File: config.mk
export PLATFORM = ihp-sg13g2
export DESIGN_NAME = qs_fifo
export DESIGN_NICKNAME = d
export VERILOG_FILES = /design/src/rtl/qs_fifo.sv
export SDC_FILE = /design/constraint.sdc
export NUM_CORES = 1
export LEC_CHECK = 0
export BUFFER_PORTS_ARGS = -buffer_cell sg13g2_buf_2
export CORE_MARGIN = 25
export CORE_UTILIZATION = 43
export CTS_BUF_LIST = sg13g2_buf_4
export DETAILED_ROUTE_END_ITERATION = 10
export SLEW_MARGIN = 0
export SYNTH_ARGS = -nofsm -noshare
export SYNTH_HDL_FRONTEND = slang
export SYNTH_SLANG_ARGS = --single-unit
File: constraint.sdc
create_clock -name clk -period 2.03 [get_ports clk]
set_clock_uncertainty 0.15 [all_clocks]
set_input_delay 0 -clock clk [delete_from_list [all_inputs] [get_ports clk]]
set_output_delay 0 -clock clk [all_outputs]
set_load 0.01 [all_outputs]
File: src/rtl/qs_fifo.sv
// qs_fifo: single-clock FIFO with full/empty flags and a registered pop data output
module qs_fifo #(
    parameter int DATA_W = 8,
    parameter int DEPTH  = 4
) (
    input  logic              clk,
    input  logic              rst,
    input  logic              push_i,
    input  logic [DATA_W-1:0] push_data_i,
    input  logic              pop_i,
    output logic [DATA_W-1:0] pop_data_o,
    output logic              full_o,
    output logic              empty_o
);
    localparam int PW = $clog2(DEPTH);
    localparam int CW = $clog2(DEPTH + 1);

    logic [DATA_W-1:0] mem_q [DEPTH];
    logic [PW-1:0]     wr_ptr_q, wr_ptr_d;
    logic [PW-1:0]     rd_ptr_q, rd_ptr_d;
    logic [CW-1:0]     count_q, count_d;
    logic [DATA_W-1:0] pop_data_q, pop_data_d;
    logic              push_ok, pop_ok;

    assign full_o     = count_q == CW'(DEPTH);
    assign empty_o    = count_q == '0;
    assign pop_data_o = pop_data_q;

    // Accept decisions, pointer wrap and occupancy update; a pop frees room for a push when full
    always_comb begin
        pop_ok     = pop_i && !empty_o;
        push_ok    = push_i && (!full_o || pop_ok);
        wr_ptr_d   = push_ok ? (wr_ptr_q == PW'(DEPTH - 1) ? '0 : wr_ptr_q + 1'b1) : wr_ptr_q;
        rd_ptr_d   = pop_ok ? (rd_ptr_q == PW'(DEPTH - 1) ? '0 : rd_ptr_q + 1'b1) : rd_ptr_q;
        count_d    = (push_ok && !pop_ok) ? count_q + 1'b1 :
                     (pop_ok && !push_ok) ? count_q - 1'b1 : count_q;
        pop_data_d = pop_ok ? mem_q[rd_ptr_q] : pop_data_q;
    end

    // Control state and read register, cleared by the asynchronous reset
    always_ff @(posedge clk or posedge rst) begin
        if (rst) begin
            wr_ptr_q   <= '0;
            rd_ptr_q   <= '0;
            count_q    <= '0;
            pop_data_q <= '0;
        end else begin
            wr_ptr_q   <= wr_ptr_d;
            rd_ptr_q   <= rd_ptr_d;
            count_q    <= count_d;
            pop_data_q <= pop_data_d;
        end
    end

    // Storage is not reset; only slots behind valid pointers are ever read
    always_ff @(posedge clk) begin
        if (push_ok) mem_q[wr_ptr_q] <= push_data_i;
    end
endmodule

==> results of run 1 <==
## synth_stat cells (2+ instances only)
master and count:
dfrbpq_1 47, mux2_1 40, mux4_1 8, inv_1 4
nor2b_1 4, buf_2 3, nand2b_1 3, nand3_1 3
nor3_1 3, o21ai_1 3, xnor2_1 3, a21oi_1 2
and4_1 2, buf_16 2, buf_4 2, buf_8 2
nand2_1 2, nand3b_1 2, nor2_1 2, xor2_1 2
## kinds of logic after synthesis
| kind of cell | after synthesis | synth area share |
|---|---|---|
| other cells | 1 | 0.001839 |
| xor+xnor | 5 | 0.01839 |
| mux | 48 | 0.2611 |
| buf+inv | 14 | 0.05655 |
| simple gates | 25 | 0.06345 |
| flops | 47 | 0.5834 |
| compound gates | 6 | 0.01517 |
## how the worst min path moves through the flow
stage                         startpoint           to  slack (ns)  cells past startpoint
after CTS                    wr_ptr_q[1]  wr_ptr_q[1]        0.17                      1
final                        wr_ptr_q[1]  wr_ptr_q[1]        0.16                      1
after global routing         mem_q[0][5]  mem_q[0][5]        0.18                      1
after floorplan           push_data_i[0]  mem_q[1][0]       -0.02                      1
after global placement    push_data_i[5]  mem_q[3][5]        0.07                      2
after detailed placement  push_data_i[2]  mem_q[1][2]        0.07                      2
## area by class of cell
cell class                      count  area, um2  share of cell area
Clock buffer                        9      130.6             0.02877
Clock inverter                      1      5.443            0.001199
Inverter                            4      21.77            0.004794
Multi-Input combinational cell     84       1413              0.3112
Sequential cell                    47       2302              0.5070
Tie cell                           32      232.2             0.05114
Timing Repair Buffer               41      435.5             0.09589
## layout by cell type (no fill, tap or decap)
master          n
a21oi_1         2
a221oi_1        1
and2_1          1
and3_1          1
and4_1          2
and4_2          1
buf_1           9
buf_2          21
buf_4           9
dfrbpq_1       47
dlygate4sd3_1  11
inv_1           5
mux2_1         40
mux4_1          8
nand2_1         2
nand2b_1        3
nand3_1         3
nand3b_1        2
nor2_1          2
nor2_2          1
nor2b_1         4
nor3_1          3
o21ai_1         3
tiehi          32
xnor2_1         3
xor2_1          2
## report_power, final
part           internal [mW]  switching (mW)  total (mW)
Clock                  0.165           0.199       0.364
Combinational          0.607           0.333       0.939
Sequential              1.90           0.178        2.08
## flip-flops by register name, summed over array words and instances, names as in the netlist
register,count
wr_ptr_q,2
mem_q,32
rd_ptr_q,2
pop_data_o,8
count_q,3
## per-stage QoR
stage            util  setup WS [ns]  cell area [um2]  power [mW]  std cells
2_1_floorplan       -         0.8808             4171       2.885        177
3_3_place_gp   0.4901         0.6221             4226       3.008        197
3_5_place_dp   0.4901         0.5809             4226       3.040        197
4_1_cts        0.5267         0.5646             4541       3.409        218
5_1_grt        0.5267         0.4658             4541       3.547        218
6_report       0.5267         0.5564             4541       3.380        218
## routing by layer
layer	wire (um)	global-route usage
Metal2	3293	0.1043
Metal4	64	0
Metal3	2584	0.06161
Metal5	0	0
## worst max-delay path, delay by kind of cell, from the launching register on
| kind | cells | cell delay [ns] |
|---|---|---|
| DFF | 1 | 0.18 |
| and+or+nand+nor | 3 | 0.38 |
| buffers and inverters | 2 | 0.42 |
| muxes | 1 | 0.23 |
==> results.sh, run 1 <==
export IMPL_hold_slack_ns=0.1635
export IMPL_cts_root_buf="buf_4"
export IMPL_r2r_cells=6
export IMPL_cp_end_kind="flop"
export IMPL_drc=0
export IMPL_critPathKind="flop to flop"
export IMPL_n_antenna_cell=0
export IMPL_fin_tns_setup_ns=0
export IMPL_avgRoutedWirePerCell_um=27.25
export IMPL_cts_buffers=9
export IMPL_cellLeakagePower_nw=286.8
export IMPL_outcome="completed"
export IMPL_synth_top_cell_area_share=0.5834
export IMPL_fp_dieH_um=145.8
export IMPL_worst_pin_slew_ns=0.3618
export IMPL_track_usage=0.04027
export IMPL_die_w_um=145.8
export IMPL_hold_class="flop to flop"
export IMPL_reg2reg_from="count_q[1]"
export IMPL_path_common_cell="buf_1"
export IMPL_ys_seq_area_frac=0.5834
export IMPL_grt_max_degree=9
export IMPL_vias=1280
export IMPL_cp_arrival_ns=1.44
export IMPL_clkTransAtPathRegs_ns=0.05
export IMPL_drv_cap=0
export IMPL_finalHoldViolations=0
export IMPL_clock_fmax_mhz=678.6
export IMPL_tap_cells=0
export IMPL_dr_pass1_iters=4
export IMPL_drt_vias_per_instance=5.872
export IMPL_clock_sinks=47
export IMPL_netlist_top_cells_area="dfrbpq_1 58%, mux2_1 18%, mux4_1 7.7%, buf_16 2.3%, buf_8 1.2%"
export IMPL_synth_ff_type="dfrbpq_1"
export IMPL_grt_pass1_wl_um=9273
export IMPL_final_max_slew_viol_count=0
export IMPL_r2r_end="mem_q[0][0]"
export IMPL_start_util=0.4577
export IMPL_start_kind="flop"
export IMPL_ir_drop_mv=4.015
export IMPL_insertion_delay_ns=0.23
export IMPL_ant_nets=0
export IMPL_core_mm2=0.008622
export IMPL_rows=24
export IMPL_drv_fanout=0
export IMPL_drt_iter0_drc=102
export IMPL_cp_cell_sequence="buf_1 -> nor2_2 -> nand3b_1 -> nand3_1 -> buf_1 -> mux2_1"
export IMPL_layout_nets=231
export IMPL_postCtsSetupBuffers=0
export IMPL_avgSynthCellArea_um2=27.03
export IMPL_rsz0062_at_grt="no"
export IMPL_fillCellCount=447
export IMPL_setup_violations=0
export IMPL_netlist_instances=146
export IMPL_synth_largest_area_cell="dfrbpq_1"
export IMPL_period_share=0.7259
export IMPL_grt_overflow=0
export IMPL_endpoint="mem_q[0][0]"
export IMPL_synth_area_mm2=0.003946
export IMPL_r2r_setup_slack_ns=0.56
export IMPL_ys_ff_latch=47
export IMPL_fin_crit_ns=1.474
export IMPL_cp_required_ns=2.00
export IMPL_synth_cell_type_count=27
export IMPL_yosysWarningCount=1
export IMPL_crit_fanout=8
export IMPL_cp_startpoint="count_q[1]"
export IMPL_critPathMaxStageDelay_ns=0.28
export IMPL_cp_slowest_cell="buf_1"
export IMPL_area_delta_synth_final_pct=15.08
export IMPL_grt_pass1_vias=1331
export IMPL_holdBufCountCts=11
export IMPL_slew_headroom=0.8557
export IMPL_die_area_mm2=0.02126
export IMPL_drive_above_1_share=0.1468
export IMPL_wl_um=5941
export IMPL_power_density_mw_per_mm2=744.3
export IMPL_antenna_found_initial=0
export IMPL_dpl_hpwl_um=4422
export IMPL_post_cts_resized=0
export IMPL_ios=22
export IMPL_gp_congestion=0.4847
export IMPL_tritoncts="built"
export IMPL_clock_path_buffers=2
export IMPL_h_tree_depth=3
export IMPL_port_buffers=21
Note: power is estimated with default switching activity, not from simulation.
==> run 2, diff against run 1 <==
- clock period: 2.03 -> 1.5 ns (I/O delays scaled with it)
==> run 2 against run 1 <==
  * Maximum frequency up 7.4%
  * Setup slack got worse by 0.43 ns
  * Global-route usage is essentially flat
  * Clock power rose by 34%
  * Highest routed layer unchanged
==> results.sh, run 2 (synthesis gave the netlist of run 1 again) <==
export IMPL_drt_vias_per_instance=5.917
export IMPL_start_kind="flop"
export IMPL_cp_cell_sequence="nand3b_1 -> nand3_1 -> mux2_1"
export IMPL_fillCellCount=443
export IMPL_finalHoldViolations=0
export IMPL_clock_fmax_mhz=728.8
export IMPL_clockPowerShare=0.106
export IMPL_cp_slowest_cell="nand3_1"
export IMPL_cp_arrival_ns=1.33
export IMPL_cts_root_buf="buf_4"
export IMPL_tap_cells=0
export IMPL_clock_path_buffers=2
export IMPL_seqCellArea_mm2=0.002302
export IMPL_fin_crit_ns=1.372
export IMPL_drt_iter0_drc=70
export IMPL_swShare=0.2098
export IMPL_wl_metal2_um=3389
export IMPL_dpl_hpwl_um=4452
export IMPL_cts_buffers=9
export IMPL_tritoncts="built"
export IMPL_n_antenna_cell=0
export IMPL_slew_headroom=0.7834
export IMPL_grt_pass1_vias=1376
export IMPL_post_cts_resized=0
export IMPL_cp_end_kind="flop"
export IMPL_grt_pass1_wl_um=9453
export IMPL_rows=24
export IMPL_worst_pin_slew_ns=0.5430
export IMPL_drc=0
export IMPL_setup_slack_ns=0.1279
export IMPL_track_usage=0.04055
export IMPL_grt_max_degree=9
export IMPL_multiInputGateArea_mm2=0.001413
export IMPL_dr_pass1_iters=4
export IMPL_power_frac_comb=0.275
export IMPL_rsz0062_at_grt="no"
export IMPL_switchingPower_uw=961.4
export IMPL_h_tree_depth=3
export IMPL_outcome="completed"
export IMPL_drv_cap=0
export IMPL_power_density_mw_per_mm2=1009
export IMPL_clock_sinks=47
export IMPL_ant_nets=0
export IMPL_setup_violations=0
export IMPL_avgRoutedWirePerCell_um=27.84
export IMPL_path_delay_family="simple AND/OR/NAND/NOR gates"
export IMPL_crit_fanout=8
export IMPL_layout_nets=230
export IMPL_area_delta_synth_final_pct=15.13
export IMPL_final_common_cell="dfrbpq_1"
export IMPL_gp_congestion=0.4832
export IMPL_drive_above_1_share=0.1567
export IMPL_cellLeakagePower_nw=288.5
export IMPL_port_buffers=21
export IMPL_fp_dieH_um=145.8
export IMPL_insertion_delay_ns=0.23
export IMPL_pre_cts_ws_ns=0.1538
export IMPL_clkTransAtPathRegs_ns=0.05
export IMPL_die_area_mm2=0.02126
export IMPL_wl_metal3_um=2531
export IMPL_cp_required_ns=1.46
export IMPL_layout_common_cells="47 x dfrbpq_1, 40 x mux2_1, 32 x tiehi, 22 x buf_2, 11 x dlygate4sd3_1"
export IMPL_drv_fanout=0
export IMPL_route_metal4_wl_um=120
export IMPL_ios=22
export IMPL_antenna_found_initial=0
export IMPL_period_share=0.9147
export IMPL_fin_tns_setup_ns=0
export IMPL_vias=1284
export IMPL_final_max_slew_viol_count=0
export IMPL_cp_num_buf_inv=0
export IMPL_core_mm2=0.008622
export IMPL_start_util=0.4577
export IMPL_largest_reg_flops=32
export IMPL_wl_um=6041
export IMPL_ir_drop_mv=5.348
export IMPL_critPathMaxStageDelay_ns=0.48
export IMPL_seq_power_share=0.619
export IMPL_p_int_mw=3.621
export IMPL_die_w_um=145.8
export IMPL_largest_register="mem_q"
export IMPL_hold_class="flop to flop"
export IMPL_grt_overflow=0
export IMPL_critPathKind="flop to flop"
run 2: cell types whose count changed in the layout (fill, tap and decap cells not counted):
| cell | before | now |
|---|---|---|
| buf_1 | 9 | 6 |
| buf_2 | 21 | 22 |
| buf_4 | 9 | 10 |
run 2: timing repair:
item | 4_1_cts | 5_1_grt
hold buffers | 11 | 0
setup buffers | 0 | 0
endpoints found under the hold margin | 42 | 0
run 2: metal layers:
layer   global-route usage  vias to the layer above  share of wire
Metal5                   0                        -              0
Metal3             0.06095                       31           0.42
Metal2              0.1065                      574           0.56
Metal1                   -                      679              -
Metal4                   0                        0          0.020
run 2: final timing paths:
kind | from | to | slack (ns) | cells after the start
min in group asynchronous | rst | wr_ptr_q[0] | 0.31 | 3
worst max register to register | count_q[2] | mem_q[0][7] | 0.13 | 3
max in group asynchronous | rst | pop_data_o[3] | 0.63 | 4
worst min-delay path | wr_ptr_q[1] | wr_ptr_q[1] | 0.16 | 1
worst min register to register | wr_ptr_q[1] | wr_ptr_q[1] | 0.16 | 1
worst max-delay path | count_q[2] | mem_q[0][7] | 0.13 | 3
run 2: power by group through the flow:
stage	logic (mW)	registers [mW]	clock network, mW
5_1_grt	1.38	2.90	0.541
6_report	1.26	2.84	0.487
4_1_cts	1.28	2.84	0.499
3_3_place_gp	1.23	2.84	0
3_5_place_dp	1.26	2.87	0
2_1_floorplan	1.13	2.77	0
run 2: area by class of cell:
cell class | instances | share of cell area
multi-input cells | 84 | 0.3111
repair buffers | 40 | 0.09625
inverters | 4 | 0.004792
clock inverters | 1 | 0.001198
clock buffers | 9 | 0.02875
tie cells | 32 | 0.05112
flip-flops and latches | 47 | 0.5068
run 2: through the flow:
| stage | instance area (um2) | instances | utilization | hold slack (ns) | power (mW) |
|---|---|---|---|---|---|
| 2_1_floorplan | 4171 | 177 | - | -0.02088 | 3.905 |
| 3_3_place_gp | 4228 | 196 | 0.4903 | 0.06502 | 4.069 |
| 3_5_place_dp | 4228 | 196 | 0.4903 | 0.06969 | 4.126 |
| 4_1_cts | 4543 | 217 | 0.5269 | 0.1678 | 4.627 |
| 5_1_grt | 4543 | 217 | 0.5269 | 0.1815 | 4.814 |
| 6_report | 4543 | 217 | 0.5269 | 0.1588 | 4.583 |
==> run 3, diff against run 2 <==
- CORE_ASPECT_RATIO: default -> 0.7
- PLACE_DENSITY_LB_ADDON: default -> 0.15
==> run 3 against run 2 <==
  * Sequential cell count did not move
  * Wire length down 3.3%
  * Via count fell by 0.16%
  * Sequential share of layout area is 0.061 points higher
  * Worst hold slack got worse by 0.15 ns
  * Die area rose by 0.72%
  * Register-to-register slack better by 0.03 ns
  * Largest cell class unchanged
  * Highest routed layer unchanged
==> results.sh, run 3 (synthesis gave the netlist of run 1 again) <==
export IMPL_outcome="completed"
export IMPL_r2r_cells=3
export IMPL_rsz0062_at_grt="no"
export IMPL_clock_fmax_mhz=743.9
export IMPL_layout_common_cells="47 x dfrbpq_1, 40 x mux2_1, 32 x tiehi, 24 x buf_2, 10 x dlygate4sd3_1"
export IMPL_slew_headroom=0.8008
export IMPL_period_share=0.8962
export IMPL_start_util=0.4589
export IMPL_postCtsSetupBuffers=0
export IMPL_critPathKind="flop to flop"
export IMPL_tap_cells=0
export IMPL_cp_arrival_ns=1.30
export IMPL_setup_slack_ns=0.1557
export IMPL_grt_util_metal2=0.09479
export IMPL_final_max_slew_viol_count=0
export IMPL_drv_cap=0
export IMPL_ant_nets=0
export IMPL_fin_tns_setup_ns=0
export IMPL_wl_um=5843
export IMPL_post_cts_resized=0
export IMPL_instances_no_fill=218
export IMPL_ios=22
export IMPL_place_inst=198
export IMPL_fin_crit_ns=1.344
export IMPL_grt_pass1_wl_um=9446
export IMPL_r2r_setup_slack_ns=0.16
export IMPL_cellLeakagePower_nw=282.3
export IMPL_layout_nets=231
export IMPL_hold_class="primary input to asynchronous set/reset pin"
export IMPL_cts_root_buf="buf_4"
export IMPL_largest_register="mem_q"
export IMPL_reg2reg_from="count_q[2]"
export IMPL_multiInputGateArea_mm2=0.001413
export IMPL_power_density_mw_per_mm2=1008
export IMPL_drt_vias_per_instance=5.881
export IMPL_cp_end_kind="flop"
export IMPL_vias=1282
export IMPL_cp_slowest_cell="nand3_1"
export IMPL_worst_pin_slew_ns=0.4995
export IMPL_gp_congestion=0.4856
export IMPL_die_w_um=164.5
export IMPL_holdBufCountCts=10
export IMPL_use_metal4=0
export IMPL_cts_buffers=9
export IMPL_rows=20
export IMPL_dr_pass1_iters=4
export IMPL_critPathMaxStageDelay_ns=0.45
export IMPL_grt_max_degree=9
export IMPL_grt_pass1_vias=1389
export IMPL_clkTransAtPathRegs_ns=0.05
export IMPL_fillCellCount=455
export IMPL_insertion_delay_ns=0.23
export IMPL_dpl_hpwl_um=4285
export IMPL_tritoncts="built"
export IMPL_final_common_cell="dfrbpq_1"
export IMPL_n_antenna_cell=0
export IMPL_cp_cell_sequence="nand3b_1 -> nand3_1 -> mux2_1"
export IMPL_fp_dieH_um=130.2
export IMPL_setup_violations=0
export IMPL_die_area_mm2=0.02141
export IMPL_r2r_end="mem_q[0][2]"
export IMPL_cp_required_ns=1.46
export IMPL_avgRoutedWirePerCell_um=26.80
export IMPL_core_mm2=0.008600
export IMPL_crit_fanout=8
export IMPL_clock_path_buffers=2
export IMPL_finalHoldViolations=0
export IMPL_drv_fanout=0
export IMPL_top_usage_layer="Metal2"
export IMPL_drive_above_1_share=0.1606
export IMPL_ir_drop_mv=4.779
export IMPL_start_kind="flop"
export IMPL_largest_reg_flops=32
export IMPL_area_delta_synth_final_pct=14.99
export IMPL_h_tree_depth=3
export IMPL_grt_overflow=0
export IMPL_drt_iter0_drc=65
export IMPL_drc=0
export IMPL_clock_sinks=47
export IMPL_pre_cts_ws_ns=0.1497
export IMPL_port_buffers=21
export IMPL_antenna_found_initial=0
export IMPL_seqCellArea_mm2=0.002302
export IMPL_gr_usage_metal3=0.07007
export IMPL_track_usage=0.04071
[run 3: layer usage]
layer   wire length (um)  part of all wire  up-vias
Metal4                49            0.0084        0
Metal2              3065              0.52      591
Metal5                 0                 0        -
Metal3              2729              0.47       11
Metal1                 -                 -      680
[run 3: how the worst max path moves through the flow]
stage / start / end / depth (start not counted)
2_1_floorplan: count_q[0] / pop_data_o[0] / 5
3_3_place_gp: count_q[0] / mem_q[0][5] / 4
3_5_place_dp: count_q[2] / mem_q[0][2] / 3
4_1_cts: count_q[2] / mem_q[0][2] / 3
5_1_grt: count_q[0] / mem_q[0][2] / 4
6_report: count_q[2] / mem_q[0][2] / 3
[run 3: cell type report]
class / count / share of cell area
clock buffer: 9 / 0.02879
clock inverter: 1 / 0.001200
inverter: 4 / 0.004798
multi-input combinational: 84 / 0.3115
sequential: 47 / 0.5074
tie: 32 / 0.05118
timing repair buffer: 41 / 0.09516
[run 3: per-stage QoR]
step                      area (um2)    util  total power, mW  hold slack, ns
final                           4538  0.5276            4.572        0.009611
after global routing            4538  0.5276            4.826         0.02381
after CTS                       4538  0.5276            4.620        0.007150
after detailed placement        4238  0.4928            4.125         0.07018
after global placement          4238  0.4928            4.072         0.06723
after floorplan                 4171       -            3.905        -0.02088
[run 3: worst max-delay path: cells and delay by family (launching register included)]
family	cells	cell delay (ns)
muxes	1	0.23
and+or+nand+nor	2	0.60
DFF	1	0.24
[run 3: report_power, final]
part / switching (mW) / internal, mW
clock network: 0.260 / 0.222
logic: 0.412 / 0.831
registers: 0.276 / 2.57
total: 0.947 / 3.62
